`src/rtl/red_pkg.sv`:
```
// Shared definitions for the Red processor front end: default widths and the
// next-PC source encoding used by the fetch stage.
package red_pkg;

  localparam int DATA_W_DEF = 16;
  localparam int ADDR_W_DEF = 8;

  typedef enum logic [2:0] {
    NPC_INC,
    NPC_BR,
    NPC_CALL,
    NPC_RET,
    NPC_RST
  } npc_sel_e;

  // Priority encoder for the next-PC source: reset, then ret, call, br.
  function automatic npc_sel_e npc_select(input logic rst, input logic br,
                                          input logic call, input logic ret);
    if (rst)       return NPC_RST;
    else if (ret)  return NPC_RET;
    else if (call) return NPC_CALL;
    else if (br)   return NPC_BR;
    else           return NPC_INC;
  endfunction

endpackage

```
`src/rtl/fetch_unit_if.sv`:
```
// Fetch-stage bus: control requests from decode, the instruction ROM port and
// the registered opcode handed to decode.
interface fetch_unit_if
  import red_pkg::*;
#(
  parameter int DATA_W = DATA_W_DEF,
  parameter int ADDR_W = ADDR_W_DEF
) ();

  logic              en;
  logic              stall;
  logic              br;
  logic [ADDR_W-1:0] br_target;
  logic              call;
  logic              ret;
  logic [ADDR_W-1:0] rom_addr;
  logic [DATA_W-1:0] rom_data;
  logic [DATA_W-1:0] opcode;
  logic [ADDR_W-1:0] op_pc;
  logic              valid;
  logic              stack_err;

  // The fetch unit itself: drives the ROM address and the decode-side outputs.
  modport master (
    input  en, stall, br, br_target, call, ret, rom_data,
    output rom_addr, opcode, op_pc, valid, stack_err
  );

  // Environment side: decode plus instruction ROM.
  modport slave (
    output en, stall, br, br_target, call, ret, rom_data,
    input  rom_addr, opcode, op_pc, valid, stack_err
  );

endinterface

```
`src/rtl/fetch_unit_ret_stack.sv`:
```
// Hardware return-address stack. LIFO of DEPTH entries; pop has priority over
// push, and requests that would overflow or underflow are ignored.
module ret_stack #(
  parameter int DEPTH = 4,
  parameter int WIDTH = 8
) (
  input  logic             clk,
  input  logic             rst,
  input  logic             push,
  input  logic             pop,
  input  logic [WIDTH-1:0] din,
  output logic [WIDTH-1:0] dout,
  output logic             full,
  output logic             empty
);

  localparam int SP_W  = $clog2(DEPTH + 1);
  localparam int IDX_W = (DEPTH > 1) ? $clog2(DEPTH) : 1;

  logic [WIDTH-1:0] mem [2**IDX_W];
  logic [SP_W-1:0]  sp;
  logic [IDX_W-1:0] wr_idx;
  logic [IDX_W-1:0] rd_idx;

  assign wr_idx = IDX_W'(sp);
  assign rd_idx = IDX_W'(sp - SP_W'(1));
  assign full   = (sp == SP_W'(DEPTH));
  assign empty  = (sp == '0);
  assign dout   = empty ? '0 : mem[rd_idx];

  // Stack pointer: counts occupied entries; reset empties the stack in one cycle.
  always_ff @(posedge clk) begin
    // NOTE: sequential state uses non-blocking assignments so every register
    // samples pre-edge values regardless of statement order.
    if (rst)                 sp <= '0;
    else if (pop && !empty)  sp <= sp - SP_W'(1);
    else if (push && !full)  sp <= sp + SP_W'(1);
  end

  // Entry storage: written on an accepted push, never cleared on pop.
  always_ff @(posedge clk) begin
    // NOTE: the array is deliberately not reset; sp alone defines which
    // entries are live, and an unreset array maps onto plain RAM/flops.
    if (push && !pop && !full) mem[wr_idx] <= din;
  end

endmodule

```
`src/rtl/fetch_unit.sv`:
```
// Red instruction fetch stage: program counter, next-PC selection, return
// stack control and the opcode/op_pc/valid pipeline register toward decode.
module fetch_unit
  import red_pkg::*;
#(
  parameter int DATA_W      = DATA_W_DEF,
  parameter int ADDR_W      = ADDR_W_DEF,
  parameter int RESET_VEC   = 0,
  parameter int STACK_DEPTH = 4
) (
  input  logic         clk,
  input  logic         rst,
  fetch_unit_if.master bus
);

  logic [ADDR_W-1:0] pc;
  logic [ADDR_W-1:0] npc;
  logic [ADDR_W-1:0] op_pc_q;
  logic [DATA_W-1:0] opcode_q;
  logic              valid_q;
  logic              err_q;

  logic              advance;
  logic              redirect;
  logic              push;
  logic              pop;
  logic              stk_fault;
  logic              stk_full;
  logic              stk_empty;
  logic [ADDR_W-1:0] stk_top;
  npc_sel_e          npc_sel;

  assign advance  = !rst && bus.en && !bus.stall;
  assign npc_sel  = npc_select(rst, bus.br, bus.call, bus.ret);
  assign redirect = advance && (npc_sel inside {NPC_BR, NPC_CALL, NPC_RET});
  assign push     = advance && (npc_sel == NPC_CALL) && !stk_full;
  assign pop      = advance && (npc_sel == NPC_RET) && !stk_empty;
  assign stk_fault = advance && (((npc_sel == NPC_RET) && stk_empty) ||
                                 ((npc_sel == NPC_CALL) && stk_full));

  ret_stack #(
    .DEPTH (STACK_DEPTH),
    .WIDTH (ADDR_W)
  ) u_ret_stack (
    .clk   (clk),
    .rst   (rst),
    .push  (push),
    .pop   (pop),
    .din   (op_pc_q + ADDR_W'(1)),
    .dout  (stk_top),
    .full  (stk_full),
    .empty (stk_empty)
  );

  // Next-PC mux; an underflowing return restarts at the reset vector.
  always_comb begin
    // NOTE: default assignment first so no path through the case leaves npc
    // unassigned, which would infer a latch.
    npc = pc + ADDR_W'(1);
    unique case (npc_sel)
      NPC_RET:  npc = stk_empty ? ADDR_W'(RESET_VEC) : stk_top;
      NPC_CALL: npc = bus.br_target;
      NPC_BR:   npc = bus.br_target;
      NPC_RST:  npc = ADDR_W'(RESET_VEC);
      default:  npc = pc + ADDR_W'(1);
    endcase
  end

  // Pipeline registers: advance only when enabled and not stalled; a redirect
  // turns the fall-through opcode captured this cycle into a bubble.
  always_ff @(posedge clk) begin
    if (rst) begin
      pc       <= ADDR_W'(RESET_VEC);
      opcode_q <= '0;
      op_pc_q  <= '0;
      valid_q  <= 1'b0;
    end else if (advance) begin
      pc       <= npc;
      opcode_q <= bus.rom_data;
      op_pc_q  <= pc;
      valid_q  <= !redirect;
    end
  end

  // Sticky stack error: set on overflow or underflow, cleared only by reset.
  always_ff @(posedge clk) begin
    if (rst)            err_q <= 1'b0;
    else if (stk_fault) err_q <= 1'b1;
  end

  assign bus.rom_addr  = pc;
  assign bus.opcode    = opcode_q;
  assign bus.op_pc     = op_pc_q;
  assign bus.valid     = valid_q;
  assign bus.stack_err = err_q;

endmodule

```
`src/flat_wrapper.sv`:
```
// flat-port wrapper written by rule: the top's interface ports become plain ports
module fetch_unit_flat import red_pkg::*;
#(
  parameter int DATA_W      = DATA_W_DEF,
  parameter int ADDR_W      = ADDR_W_DEF,
  parameter int RESET_VEC   = 0,
  parameter int STACK_DEPTH = 4
)
  (clk, rst, bus_en, bus_stall, bus_br, bus_br_target, bus_call, bus_ret, bus_rom_data, bus_rom_addr, bus_opcode, bus_op_pc, bus_valid, bus_stack_err);
  fetch_unit_if #(.DATA_W(DATA_W), .ADDR_W(ADDR_W)) bus_i ();
  input  logic clk;
  input  logic rst;
  input wire logic [$bits(bus_i.en)-1:0] bus_en;
  input wire logic [$bits(bus_i.stall)-1:0] bus_stall;
  input wire logic [$bits(bus_i.br)-1:0] bus_br;
  input wire logic [$bits(bus_i.br_target)-1:0] bus_br_target;
  input wire logic [$bits(bus_i.call)-1:0] bus_call;
  input wire logic [$bits(bus_i.ret)-1:0] bus_ret;
  input wire logic [$bits(bus_i.rom_data)-1:0] bus_rom_data;
  output wire logic [$bits(bus_i.rom_addr)-1:0] bus_rom_addr;
  output wire logic [$bits(bus_i.opcode)-1:0] bus_opcode;
  output wire logic [$bits(bus_i.op_pc)-1:0] bus_op_pc;
  output wire logic [$bits(bus_i.valid)-1:0] bus_valid;
  output wire logic [$bits(bus_i.stack_err)-1:0] bus_stack_err;
  assign bus_i.en = bus_en;
  assign bus_i.stall = bus_stall;
  assign bus_i.br = bus_br;
  assign bus_i.br_target = bus_br_target;
  assign bus_i.call = bus_call;
  assign bus_i.ret = bus_ret;
  assign bus_i.rom_data = bus_rom_data;
  assign bus_rom_addr = bus_i.rom_addr;
  assign bus_opcode = bus_i.opcode;
  assign bus_op_pc = bus_i.op_pc;
  assign bus_valid = bus_i.valid;
  assign bus_stack_err = bus_i.stack_err;
  fetch_unit #(.DATA_W(DATA_W), .ADDR_W(ADDR_W), .RESET_VEC(RESET_VEC), .STACK_DEPTH(STACK_DEPTH)) u_core (.clk(clk), .rst(rst), .bus(bus_i));
endmodule
```
`config.mk`:
```
export PLATFORM = ihp-sg13g2
export DESIGN_NAME = fetch_unit_flat
export DESIGN_NICKNAME = d
export VERILOG_FILES = /design/src/rtl/red_pkg.sv /design/src/rtl/fetch_unit_if.sv /design/src/rtl/fetch_unit_ret_stack.sv /design/src/rtl/fetch_unit.sv /design/src/flat_wrapper.sv
export SDC_FILE = /design/constraint.sdc
export NUM_CORES = 1
export LEC_CHECK = 0
export ABC_AREA = 1
export BUFFER_PORTS_ARGS = -buffer_cell sg13g2_buf_2
export CAP_MARGIN = 0
export CORE_UTILIZATION = 28
export DETAILED_ROUTE_END_ITERATION = 8
export GPL_ROUTABILITY_DRIVEN = 0
export GPL_TIMING_DRIVEN = 0
export PLACE_DENSITY = 0.45
export SYNTH_ARGS = -nofsm -noshare
export SYNTH_HDL_FRONTEND = slang
export SYNTH_SLANG_ARGS = --single-unit
```
`constraint.sdc`:
```
create_clock -name clk -period 3.2 [get_ports clk]
set_input_delay 0.64 -clock clk [delete_from_list [all_inputs] [get_ports clk]]
set_output_delay 0.64 -clock clk [all_outputs]
set_load 0.005 [all_outputs]
```
Yosys cells after proc, flatten, opt, wreduce, memory -nomap -nowiden --
Memories as Yosys holds them, arrays and structs flattened. Cells that the tools add are included.
Word-level totals: output and inout port bits 34, input bits 31, latch bits 0, logic and storage cells 51, memories 1, bits in writable memories 32, flip-flop bits (word level) 37, memory bits (read-only) 0
Cells by class: bitwise logic cells 0, $add $sub $neg 4, $mul 0, shift operators 0, divide/modulo/power cells 0, reduce and logical (&&, ||, !) cells 25, multiplexer cells 10, equal/unequal tests 5, $lt $le $gt $ge 0
Memories:
- u_core.u_ret_stack.mem | depth 4, bits a word 8, read ports 1, clocked after memory_dff 0, wr ports 1, RTL line fetch_unit_ret_stack.sv:20 | logic [WIDTH-1:0] mem [2**IDX_W];
Operators by type and width (count):
- $pmux 8 s3 | 1
- $add 8x1->8 const B | 2
- $mux 3 | 5
- $logic_and 1x1->1 | 14
- $mux 8 | 1
- $eq 3x2->1 const B | 2
- $eq 3x3->1 const B | 2
- $logic_not 1->1 | 6
- $add 3x1->3 const B | 1
- $eq 3x1->1 const B | 1
- $logic_not 3->1 | 1
- $mux 1 | 3
- $reduce_bool 3->1 | 1
- $sub 3x1->3 const B | 1
- $reduce_bool 2->1 | 1
- $reduce_or 2->1 | 1
- $logic_or 1x1->1 | 1

Depth between registers and ports, before layout --
Gate-level depths: netlist (run 1).
depth in word-level cells 12, gate-level depth with buffers 9, gate-level depth less buffers 8

Hierarchy --
From an unflattened synthesis (run 1), not the netlist that was laid out.
Unflattened totals: cells, all modules 419, area, all modules 6411.2 um^2
By module, submodules not included:
- fetch_unit | cells an instance 216, seq. area each 1665.6 um^2, times used 1, area an instance 3231.2 um^2
- ret_stack | cells an instance 203, seq. area each 1714.6 um^2, times used 1, area an instance 3180.0 um^2

Worst setup path before layout (run 1) --
Ideal clock, no wire load.
path type input port to flip-flop, start input port bus_stall, end memory u_core.u_ret_stack.mem[0][5], setup slack 1.670 ns, arrival 1.408 ns, data required time 3.078 ns, path buffers 2, stages on the path 7, library setup time 0.122 ns, cells stage by stage nand2b_1 > buf_4 > a21oi_1 > nand2_2 > nor2_2 > buf_8 > mux2_1
Between the ends: cells in the longest elaborated chain, start to end 9, elaborated cells on any way between the ends 11, those cells by class mux (2); reduce/logical (9)
RTL lines:
- start, declared | RTL line flat_wrapper.sv:14 | input wire logic [$bits(bus_i.stall)-1:0] bus_stall;
- $logic_not 1->1 * | RTL line fetch_unit.sv:33 | assign advance = !rst && bus.en && !bus.stall;
- $logic_and 1x1->1 * | RTL line fetch_unit.sv:33
- $logic_and 1x1->1 (2 in series) | RTL line fetch_unit.sv:37 | assign pop = advance && (npc_sel == NPC_RET) && !stk_empty;
- $logic_not 1->1 | RTL line fetch_unit_ret_stack.sv:44 | if (push && !pop && !full) mem[wr_idx] <= din;
- $logic_and 1x1->1 * (2 in series) | RTL line fetch_unit_ret_stack.sv:44
- $mux 1 * | RTL line fetch_unit_ret_stack.sv:44
- $mux 1 (not written as such) * | RTL line fetch_unit_ret_stack.sv:44
- end, declared | RTL line fetch_unit_ret_stack.sv:20
Every way passes the cells marked *; elsewhere a longest branch is shown, timed or not.

Worst setup path after layout (run 1) --
start input port bus_stall, end memory u_core.u_ret_stack.mem[3][5]
Same word-level chain as after synthesis.

==> run_results.csv, run 1 <==
group,metric,value,unit
outcome,outcome,"finished, violations left",
outcome,violations,"max-fanout violations",
floorplanning,fp.dieH,184,um
critical_path,required,3.37,ns
sta,finalSetupViolCount,0,
sta,relSlewSlack,0.671,
grt,grt_pass1_wl,21500,um
route,routed_wl,14000,um
critical_path,crit_arrival,2.08,ns
place,place_hpwl,11200,um
clock_network,ctsResizeCount,0,
grt,grt_overflow_total,0,
clock_network,clkTransAtPathRegs,0.03,ns
critical_path,slowest_delay,0.20,ns
sta,setup_ws,1.29,ns
clock_network,cts_tree,"done",
min_path,hold_class,"reg -> reg",
critical_path,cp_slowest_cell,"mux2_1",
floorplanning,start_util,0.285,
critical_path,crit_fanout,8,
route,final_antenna_net_count,0,
layout,final_area,8250,um2
layout,final-seq-area,3380,um2
sta,hold_violations,0,
synth,syn-mean-instance-area,16.1,um2
route,first_iter_violations,199,
sta,worst_slew_pin_slew,0.824,ns
floorplanning,core,21900,um2
place,place_ws,0.974,ns
sta,final_max_slew_viol_count,0,
layout,multi_input_area,2400,um2
pwr,finalPower,0.00247,W
floorplanning,dieArea,34000,um2
route,dr_wl_metal3,6420,um
pwr,p_leak,899,nW
sta,fin_crit,1.91,ns
pwr,seqPwrFrac,0.509,
route,dr.pass1.iters,4,
layout,layout-drive-gt1-share,0.177,
layout,fin_nets,587,
critical_path,crit_type,"in -> reg",
synth,yosysSeqAreaShare,0.541,
place,dpl_cell_area,7440,um2
clock_network,clkSinkCount,69,
critical_path,reg2reg_depth,9,
sta,drv_fanout,1,
critical_path,cp_common_cell,"buf_1",
pwr,clkPwrFrac,0.433,
clock_network,worstSkewPairLatency,0.29,ns
route,metal4_length,256,um
min_path,min_path_cells,2,
layout,syn2layout_area_growth,32.0,%
grt,track_usage,0.0586,
grt,antenna_found_initial,0,
synth,synth_area,6250,um2
critical_path,cp_cell_sequence,"buf_2, nand2b_1, buf_4, buf_1, a21oi_1, nand2_2, buf_1, nor2_2, buf_8, buf_1, mux2_1",
synth,ys_seq_elements,69,
pwr,combPwrFrac,0.058,
synth,synthCells,389,
pwr,powerDensity,300,nW/um2
sta,fin_crit_sh,0.596,
floorplanning,boundaryPins,65,
synth,ys_types,26,
critical_path,worstSetupStartpointType,"primary input",
floorplanning,die_width,184,um
route,wl_metal2,7280,um
synth,ys.warnings.count,1,
route,vias_per_cell,5.39,
grt,grt_pass1_vias,3156,
clock_network,cts_root_buffer,"buf_8",
layout,fillers,1420,
sta,fin_skew,0.00398,ns
clock_network,postCtsSetupBuffers,0,
floorplanning,row_count,39,
route,wire_per_inst,24.8,um
clock_network,cts_max_level,4,
pwr,switchingPower,0.000417,W
clock_network,cts_hold_buf,0,
clock_network,ctsLongestPathBuffers,2,
pwr,ir_drop,3.13,mV
layout,antennaDiodeCount,0,
route,drt_drc_violations_left,0,
critical_path,endpoint_kind,"flop",
job,drv_cap,0,
clock_network,cts_made_buffers,17,
grt,grt_max_degree,17,
floorplanning,nWellTaps,0,
pwr,p_int,0.00205,W
sta,fin_tns_setup,0,ns
sta,rsz0062_at_grt,"no",
place,port_buffers,64,
sta,fmax,524,MHz
route,vias,3043,
layout,mostFrequentLayoutCells,"dfrbpq_1 (69), tiehi (69), buf_2 (65)",
pwr,swShare,0.169,
## cell type report
type,count,area share
Sequential cell,69,0.410
Multi-Input combinational cell,256,0.291
Clock buffer,17,0.0908
Timing Repair Buffer,80,0.0844
Tie cell,69,0.0607
Inverter,48,0.0317
Buffer,15,0.0242
Clock inverter,11,0.00726
## per-layer routing
layer	up-vias	global-route usage	part of all wire
Metal1	1640	-	-
Metal2	1362	0.144	0.52
Metal3	35	0.0955	0.46
Metal4	6	0	0.018
Metal5	-	0	0.0017
## through the flow
step | hold slack (ns) | util | cells
6_report | 0.287 | 0.376 | 565
3_5_place_dp | 0.282 | 0.339 | 537
5_1_grt | 0.302 | 0.376 | 565
3_3_place_gp | 0.279 | 0.334 | 521
4_1_cts | 0.290 | 0.376 | 565
2_1_floorplan | 0.271 | - | 457
## power by group through the flow
stage	clock [W]	sequential [W]	combinational (W)
floorplan	0	0.00126	0.0000823
global placement	0	0.00127	0.000139
detailed placement	0	0.00127	0.000144
CTS	0.00109	0.00126	0.000145
global route	0.00113	0.00126	0.000163
finish	0.00107	0.00126	0.000143
## worst paths after layout
kind / start / to / slack (ns)
hold reg to reg: u_core.bus.opcode[7] / u_core.bus.opcode[7] / 0.29
setup reg to reg: u_core.u_ret_stack.sp[0] / u_core.u_ret_stack.mem[3][5] / 1.51
hold / removal: u_core.bus.opcode[7] / u_core.bus.opcode[7] / 0.29
setup / recovery: bus_stall / u_core.u_ret_stack.mem[3][5] / 1.29
## cell usage after synthesis
cell type | number | area (um2)
nor4_1 | 4 | 43.5
nand4_1 | 3 | 32.7
inv_1 | 48 | 261
o21ai_1 | 49 | 445
buf_4 | 1 | 14.5
a22oi_1 | 14 | 152
xnor2_1 | 4 | 58.1
nor3_1 | 5 | 45.4
nand2_2 | 2 | 21.8
mux2_1 | 12 | 218
nor2b_1 | 8 | 72.6
nor2_1 | 30 | 218
a21oi_2 | 2 | 29.0
and2_1 | 4 | 36.3
nor2_2 | 7 | 76.2
tiehi | 1 | 7.26
a21oi_1 | 52 | 472
nand2b_1 | 2 | 18.1
buf_2 | 1 | 9.07
xor2_1 | 3 | 43.5
dfrbpq_1 | 69 | 3380
nand2_1 | 44 | 319
buf_8 | 5 | 118
nand3_1 | 10 | 90.7
buf_1 | 8 | 58.1
nor2b_2 | 1 | 12.7
## sequential cells by signal (all words and copies together), names as in the netlist
signal and cells:
u_core.bus.opcode 16, u_core.u_ret_stack.sp 3, u_core.bus.stack_err 1, u_core.bus.valid 1, u_core.u_ret_stack.mem 32, u_core.bus.op_pc 8, u_core.bus.rom_addr 8
## cell families after synthesis
kind of cell / after synthesis / synth area share
flops: 69 / 0.541
simple gates: 120 / 0.158
other cells: 1 / 0.00116
xor+xnor: 7 / 0.0163
mux: 12 / 0.0348
buf+inv: 63 / 0.0737
compound gates: 117 / 0.175
## critical path, delay by kind of cell
family                 cells  cell delay, ns
AOI/OAI and AO/OA          1            0.13
and+or+nand+nor            3            0.32
buffers and inverters      6            0.78
muxes                      1            0.20
Note: power is estimated with default switching activity, not from simulation.
==> run 2, diff against run 1 <==
ABC_AREA = 0   (was 1)
clock period = 2 ns   (was 3.2 ns; I/O delays follow)
==> run 2 against run 1 <==
Effect of this change: wire length is 2.6% higher; the run still ends with max-fanout violations unresolved; setup slack worse by 0.80 ns; sequential share of layout area is 0.19 points lower; via count is 3.9% lower; sequential power is 60% higher; first-iteration DRC count is 28% lower; clock-buffer cell count stayed put; largest cell class unchanged.
==> run_results.csv, run 2 <==
group,metric,value,unit
clock_network,cts_hold_buf,0,
critical_path,required,2.16,ns
sta,fmax,661,MHz
synth,synth_area,6290,um2
floorplanning,boundaryPins,65,
critical_path,cp_slowest_cell,"buf_1",
route,vias,2923,
synth,ys_types,32,
min_path,min_path_cells,3,
sta,finalSetupViolCount,0,
synth,syn-mean-instance-area,17.9,um2
min_path,min_from,"bus_rom_data[15]",
floorplanning,dieArea,34200,um2
route,drt_drc_violations_left,0,
route,final_antenna_net_count,0,
clock_network,cts_root_buffer,"buf_8",
floorplanning,row_count,39,
clock_network,cts_made_buffers,17,
place,port_buffers,62,
sta,fin_crit_sh,0.757,
synth,ys.flop_type,"dfrbpq_1",
synth,yosys-mux-area-fraction,0.0629,
clock_network,ctsResizeCount,0,
sta,fin_tns_setup,0,ns
layout,largest_register_ffs,32,
synth,synthCells,351,
sta,relSlewSlack,0.850,
outcome,violations,"max-fanout violations",
place,place_hpwl,11100,um
layout,layout-drive-gt1-share,0.188,
job,drv_cap,0,
sta,worst_slew_pin_slew,0.375,ns
clock_network,ctsLongestPathBuffers,2,
sta,final_max_slew_viol_count,0,
grt,antenna_found_initial,0,
critical_path,cp_num_buf_inv,6,
route,vias_per_cell,5.54,
synth,synth_commonest_cells,"dfrbpq_1 (69), nand2_1 (68), a21oi_1 (53), nor2_1 (31), o21ai_1 (18)",
outcome,outcome,"finished, violations left",
critical_path,endpoint_kind,"flop",
pwr,finalPower,0.00391,W
sta,rsz0062_at_grt,"no",
floorplanning,core,22000,um2
synth,ys_top_cells_by_area,"dfrbpq_1 (54%), nand2_1 (7.9%), a21oi_1 (7.6%), mux4_1 (4.8%), nor2_1 (3.6%)",
critical_path,worstSetupStartpointType,"flop",
clock_network,clkSinkCount,69,
floorplanning,nWellTaps,0,
min_path,whs_endpoint,"u_core.bus.opcode[15]",
pwr,ir_drop,14.0,mV
floorplanning,die_width,185,um
critical_path,slowest_delay,0.28,ns
grt,grt_pass1_vias,3015,
critical_path,crit_type,"reg -> reg",
sta,hold_violations,0,
synth,synth-simple-area-share,0.180,
critical_path,reg2reg_from,"u_core.u_ret_stack.sp[0]",
critical_path,crit_arrival,1.67,ns
grt,grt_max_degree,17,
pwr,powerDensity,472,nW/um2
layout,fin_nets,550,
min_path,hold_class,"in -> reg",
grt,grt_overflow_total,0,
grt,track_usage,0.0574,
place,dpl_cell_area,7480,um2
synth,yosysSeqAreaShare,0.538,
layout,final_util,0.377,
clock_network,cts_tree,"done",
layout,final_area,8290,um2
critical_path,reg2reg_to,"u_core.u_ret_stack.mem[3][5]",
floorplanning,start_util,0.286,
synth,ys.warnings.count,1,
route,wire_per_inst,27.2,um
critical_path,reg2reg_depth,8,
clock_network,postCtsSetupBuffers,0,
sta,hold_slack,0.274,ns
layout,regMostFlops,"u_core.u_ret_stack.mem",
critical_path,cp_cell_sequence,"buf_2, buf_4, buf_1, nand3_1, buf_4, buf_4, buf_1, o21ai_1",
synth,synthXorXnorAreaFrac,0.0208,
critical_path,cp_common_cell,"buf_4",
sta,drv_fanout,1,
clock_network,worstSkewPairLatency,0.30,ns
floorplanning,fp.dieH,185,um
synth,ys_seq_elements,69,
synth,synth_top_area_frac,0.538,
synth,synth_comb_area_leader,"simple AND/OR/NAND/NOR gates",
sta,fin_skew,0.0107,ns
grt,grt_pass1_wl,21300,um
layout,antennaDiodeCount,0,
sta,fin_crit,1.51,ns
critical_path,crit_fanout,8,
clock_network,cts_max_level,4,
layout,mostFrequentLayoutCells,"dfrbpq_1 (69), tiehi (69), nand2_1 (68)",
pwr,p_leak,896,nW
layout,syn2layout_area_growth,31.9,%
synth,synth_compound_area_frac,0.137,
synth,synth_area_leader_cell,"dfrbpq_1",
critical_path,r2r_slack,0.49,ns
critical_path,critPathTopFamily,"buffers and inverters",
route,dr.pass1.iters,4,
synth,yosysMostFrequentCell,"dfrbpq_1",
clock_network,clkTransAtPathRegs,0.03,ns
route,first_iter_violations,143,
route,routed_wl,14400,um
run 2: changes by cell type after synthesis, sizes merged, moves of 6 or more:
cell and delta:
buf +11, inv -39, mux2 -7, a22oi -12, nand2 +22, a221oi +9, o21ai -31, nor2 -6
mux4 +8
run 2: power breakdown:
| group | internal (W) | switching [W] |
|---|---|---|
| Clock | 0.00121 | 0.000503 |
| Sequential | 0.00198 | 0.0000307 |
| Combinational | 0.0000851 | 0.000104 |
| Total | 0.00327 | 0.000638 |
run 2: area by class of cell:
cell class | instances | area (um2)
buffer | 26 | 330
tie | 69 | 501
clock buffer | 17 | 749
multi-input combinational | 246 | 2520
clock inverter | 11 | 59.9
fill | 1431 | 13700
sequential | 69 | 3380
timing repair buffer | 81 | 700
inverter | 9 | 49.0
run 2: how the worst max path moves through the flow:
stage	start	endpoint	slack, ns	cells past startpoint
global placement	bus_stall	u_core.bus.rom_addr[5]	0.65	6
detailed placement	bus_ret	u_core.u_ret_stack.mem[3][2]	0.31	9
floorplan	bus_ret	u_core.u_ret_stack.sp[2]	0.80	7
CTS	u_core.u_ret_stack.sp[0]	u_core.u_ret_stack.mem[3][2]	0.46	8
finish	u_core.u_ret_stack.sp[0]	u_core.u_ret_stack.mem[3][5]	0.49	8
global route	u_core.u_ret_stack.sp[0]	u_core.u_ret_stack.mem[3][2]	0.33	8
run 2: tightest hold or removal path, stage by stage:
cell     delay, ns
buf_2         0.06
nand2_1       0.03
a21oi_1       0.05
run 2: metal layers:
| metal | wire [um] | up-vias | track usage |
|---|---|---|---|
| Metal3 | 6640 | 50 | 0.0953 |
| Metal1 | - | 1560 | - |
| Metal2 | 7430 | 1313 | 0.138 |
| Metal4 | 280 | 0 | 0 |
| Metal5 | 0 | - | 0 |
run 2: per-stage QoR:
step,worst slack [ns],std cells
2_1_floorplan,0.800,419
3_3_place_gp,0.645,481
3_5_place_dp,0.308,500
4_1_cts,0.457,528
5_1_grt,0.334,528
6_report,0.487,528
run 2: kinds of logic after synthesis:
group,after synthesis
simple gates,137
other cells,1
mux,13
buf+inv,35
xor+xnor,9
compound gates,87
flops,69
==> run 3, diff against run 2 <==
clock period = 1.4 ns   (was 2 ns; I/O delays follow)
==> run 3 against run 2 <==
Effect of this change: the run still ends with max-fanout violations unresolved; total power is 43% higher; clock-buffer cell count did not move; via count is 0.58% higher; register-to-register slack worse by 0.38 ns.
==> run_results.csv, run 3 (same netlist as run 2, synthesis figures left out) <==
group,metric,value,unit
clock_network,cts_tree,"done",
grt,grt_overflow_total,0,
route,metal4_length,139,um
route,vias_per_cell,5.55,
route,dr_wl_metal3,6660,um
sta,setup_ws,0.104,ns
route,drt_drc_violations_left,0,
grt,antenna_found_initial,0,
floorplanning,nWellTaps,0,
route,final_antenna_net_count,0,
sta,hold_slack,0.156,ns
critical_path,slowest_delay,0.33,ns
sta,fin_crit,1.30,ns
critical_path,critPathTopFamily,"simple AND/OR/NAND/NOR gates",
pwr,powerDensity,672,nW/um2
floorplanning,row_count,39,
floorplanning,core,22000,um2
sta,fin_tns_setup,0,ns
layout,antennaDiodeCount,0,
critical_path,crit_type,"reg -> reg",
floorplanning,fp.dieH,185,um
critical_path,crit_arrival,1.47,ns
critical_path,cp_slowest_cell,"nand4_1",
sta,worst_slew_pin_slew,0.421,ns
critical_path,cp_cell_sequence,"buf_1, nand4_1, nor4_1, a22oi_1, a21o_1, a21oi_1",
critical_path,required,1.57,ns
place,place_hpwl,11100,um
clock_network,clkSinkCount,69,
layout,fillers,1429,
layout,final_area,8320,um2
critical_path,endpoint_kind,"flop",
layout,fin_nets,552,
sta,rsz0062_at_grt,"no",
clock_network,cts_made_buffers,17,
job,drv_cap,0,
route,routed_wl,14400,um
floorplanning,boundaryPins,65,
sta,final_max_slew_viol_count,0,
sta,drv_fanout,1,
place,port_buffers,62,
critical_path,crit_fanout,8,
layout,regMostFlops,"u_core.u_ret_stack.mem",
route,first_iter_violations,164,
clock_network,cts_root_buffer,"buf_8",
route,dr.pass1.iters,4,
outcome,violations,"max-fanout violations",
sta,finalSetupViolCount,0,
sta,fin_crit_sh,0.926,
layout,mostFrequentLayoutCells,"buf_2 (69), dfrbpq_1 (69), tiehi (69)",
clock_network,cts_max_level,4,
grt,track_usage,0.0574,
sta,hold_violations,0,
clock_network,clkTransAtPathRegs,0.03,ns
route,wl_metal2,7590,um
critical_path,worstSetupStartpointType,"flop",
sta,fin_skew,0.0105,ns
grt,grt_pass1_wl,21300,um
critical_path,cp_num_buf_inv,1,
clock_network,cts_hold_buf,0,
layout,syn2layout_area_growth,32.3,%
pwr,finalPower,0.00559,W
clock_network,worstSkewPairLatency,0.30,ns
route,wire_per_inst,27.2,um
pwr,p_leak,895,nW
clock_network,ctsLongestPathBuffers,2,
pwr,ir_drop,19.9,mV
place,dpl_cell_area,7480,um2
outcome,outcome,"finished, violations left",
place,place_ws,-0.172,ns
grt,grt_max_degree,17,
grt,grt_pass1_vias,3014,
floorplanning,start_util,0.286,
sta,relSlewSlack,0.832,
sta,fmax,771,MHz
route,vias,2940,
floorplanning,dieArea,34200,um2
layout,layout-drive-gt1-share,0.194,
floorplanning,die_width,185,um
layout,largest_register_ffs,32,
min_path,hold_class,"in -> reg",
==> run 3: final timing paths <==
| kind | startpoint | endpoint | cells past startpoint | slack (ns) |
|---|---|---|---|---|
| worst max-delay path | u_core.bus.rom_addr[0] | u_core.bus.rom_addr[7] | 6 | 0.10 |
| worst min-delay path | bus_rom_data[15] | u_core.bus.opcode[15] | 3 | 0.16 |
| worst min register to register | u_core.u_ret_stack.mem[3][7] | u_core.u_ret_stack.mem[3][7] | 2 | 0.29 |
| worst max register to register | u_core.bus.rom_addr[0] | u_core.bus.rom_addr[7] | 6 | 0.10 |
==> run 3: layer usage <==
layer | vias to the layer above | share of wire | GRT usage
Metal1 | 1563 | - | -
Metal2 | 1340 | 0.53 | 0.139
Metal3 | 37 | 0.46 | 0.0953
Metal4 | 0 | 0.0097 | 0
Metal5 | - | 0 | 0
==> run 3: stage by stage <==
step                       util  instances
after floorplan               -        419
after global placement    0.334        481
after detailed placement  0.340        500
after CTS                 0.377        528
after global routing      0.378        530
final                     0.378        530
==> run 3: area by class of cell <==
cell class | instances | area [um2] | share of cell area
Buffer | 26 | 330 | 0.0397
Clock buffer | 17 | 749 | 0.0901
Clock inverter | 11 | 59.9 | 0.00720
Inverter | 9 | 49.0 | 0.00589
Multi-Input combinational cell | 246 | 2520 | 0.303
Sequential cell | 69 | 3380 | 0.406
Tie cell | 69 | 501 | 0.0602
Timing Repair Buffer | 83 | 728 | 0.0875
==> run 3: repair_timing <==
action	CTS	global route
hold endpoints to repair	0	0
resized for setup	3	1
setup buffers	0	2
endpoints found under the setup margin	8	13
pin swaps	0	1
==> run 3: tightest hold or removal path, cell delays in order <==
cell and delay [ns]:
buf_2 0.06, nand2_1 0.03, a21oi_1 0.05
==> run 3: report_power, final <==
part / total [W] / switching (W) / internal (W)
combinational: 0.000271 / 0.000149 / 0.000122
sequential: 0.00287 / 0.0000439 / 0.00283
clock: 0.00245 / 0.000716 / 0.00173
total: 0.00559 / 0.000909 / 0.00468
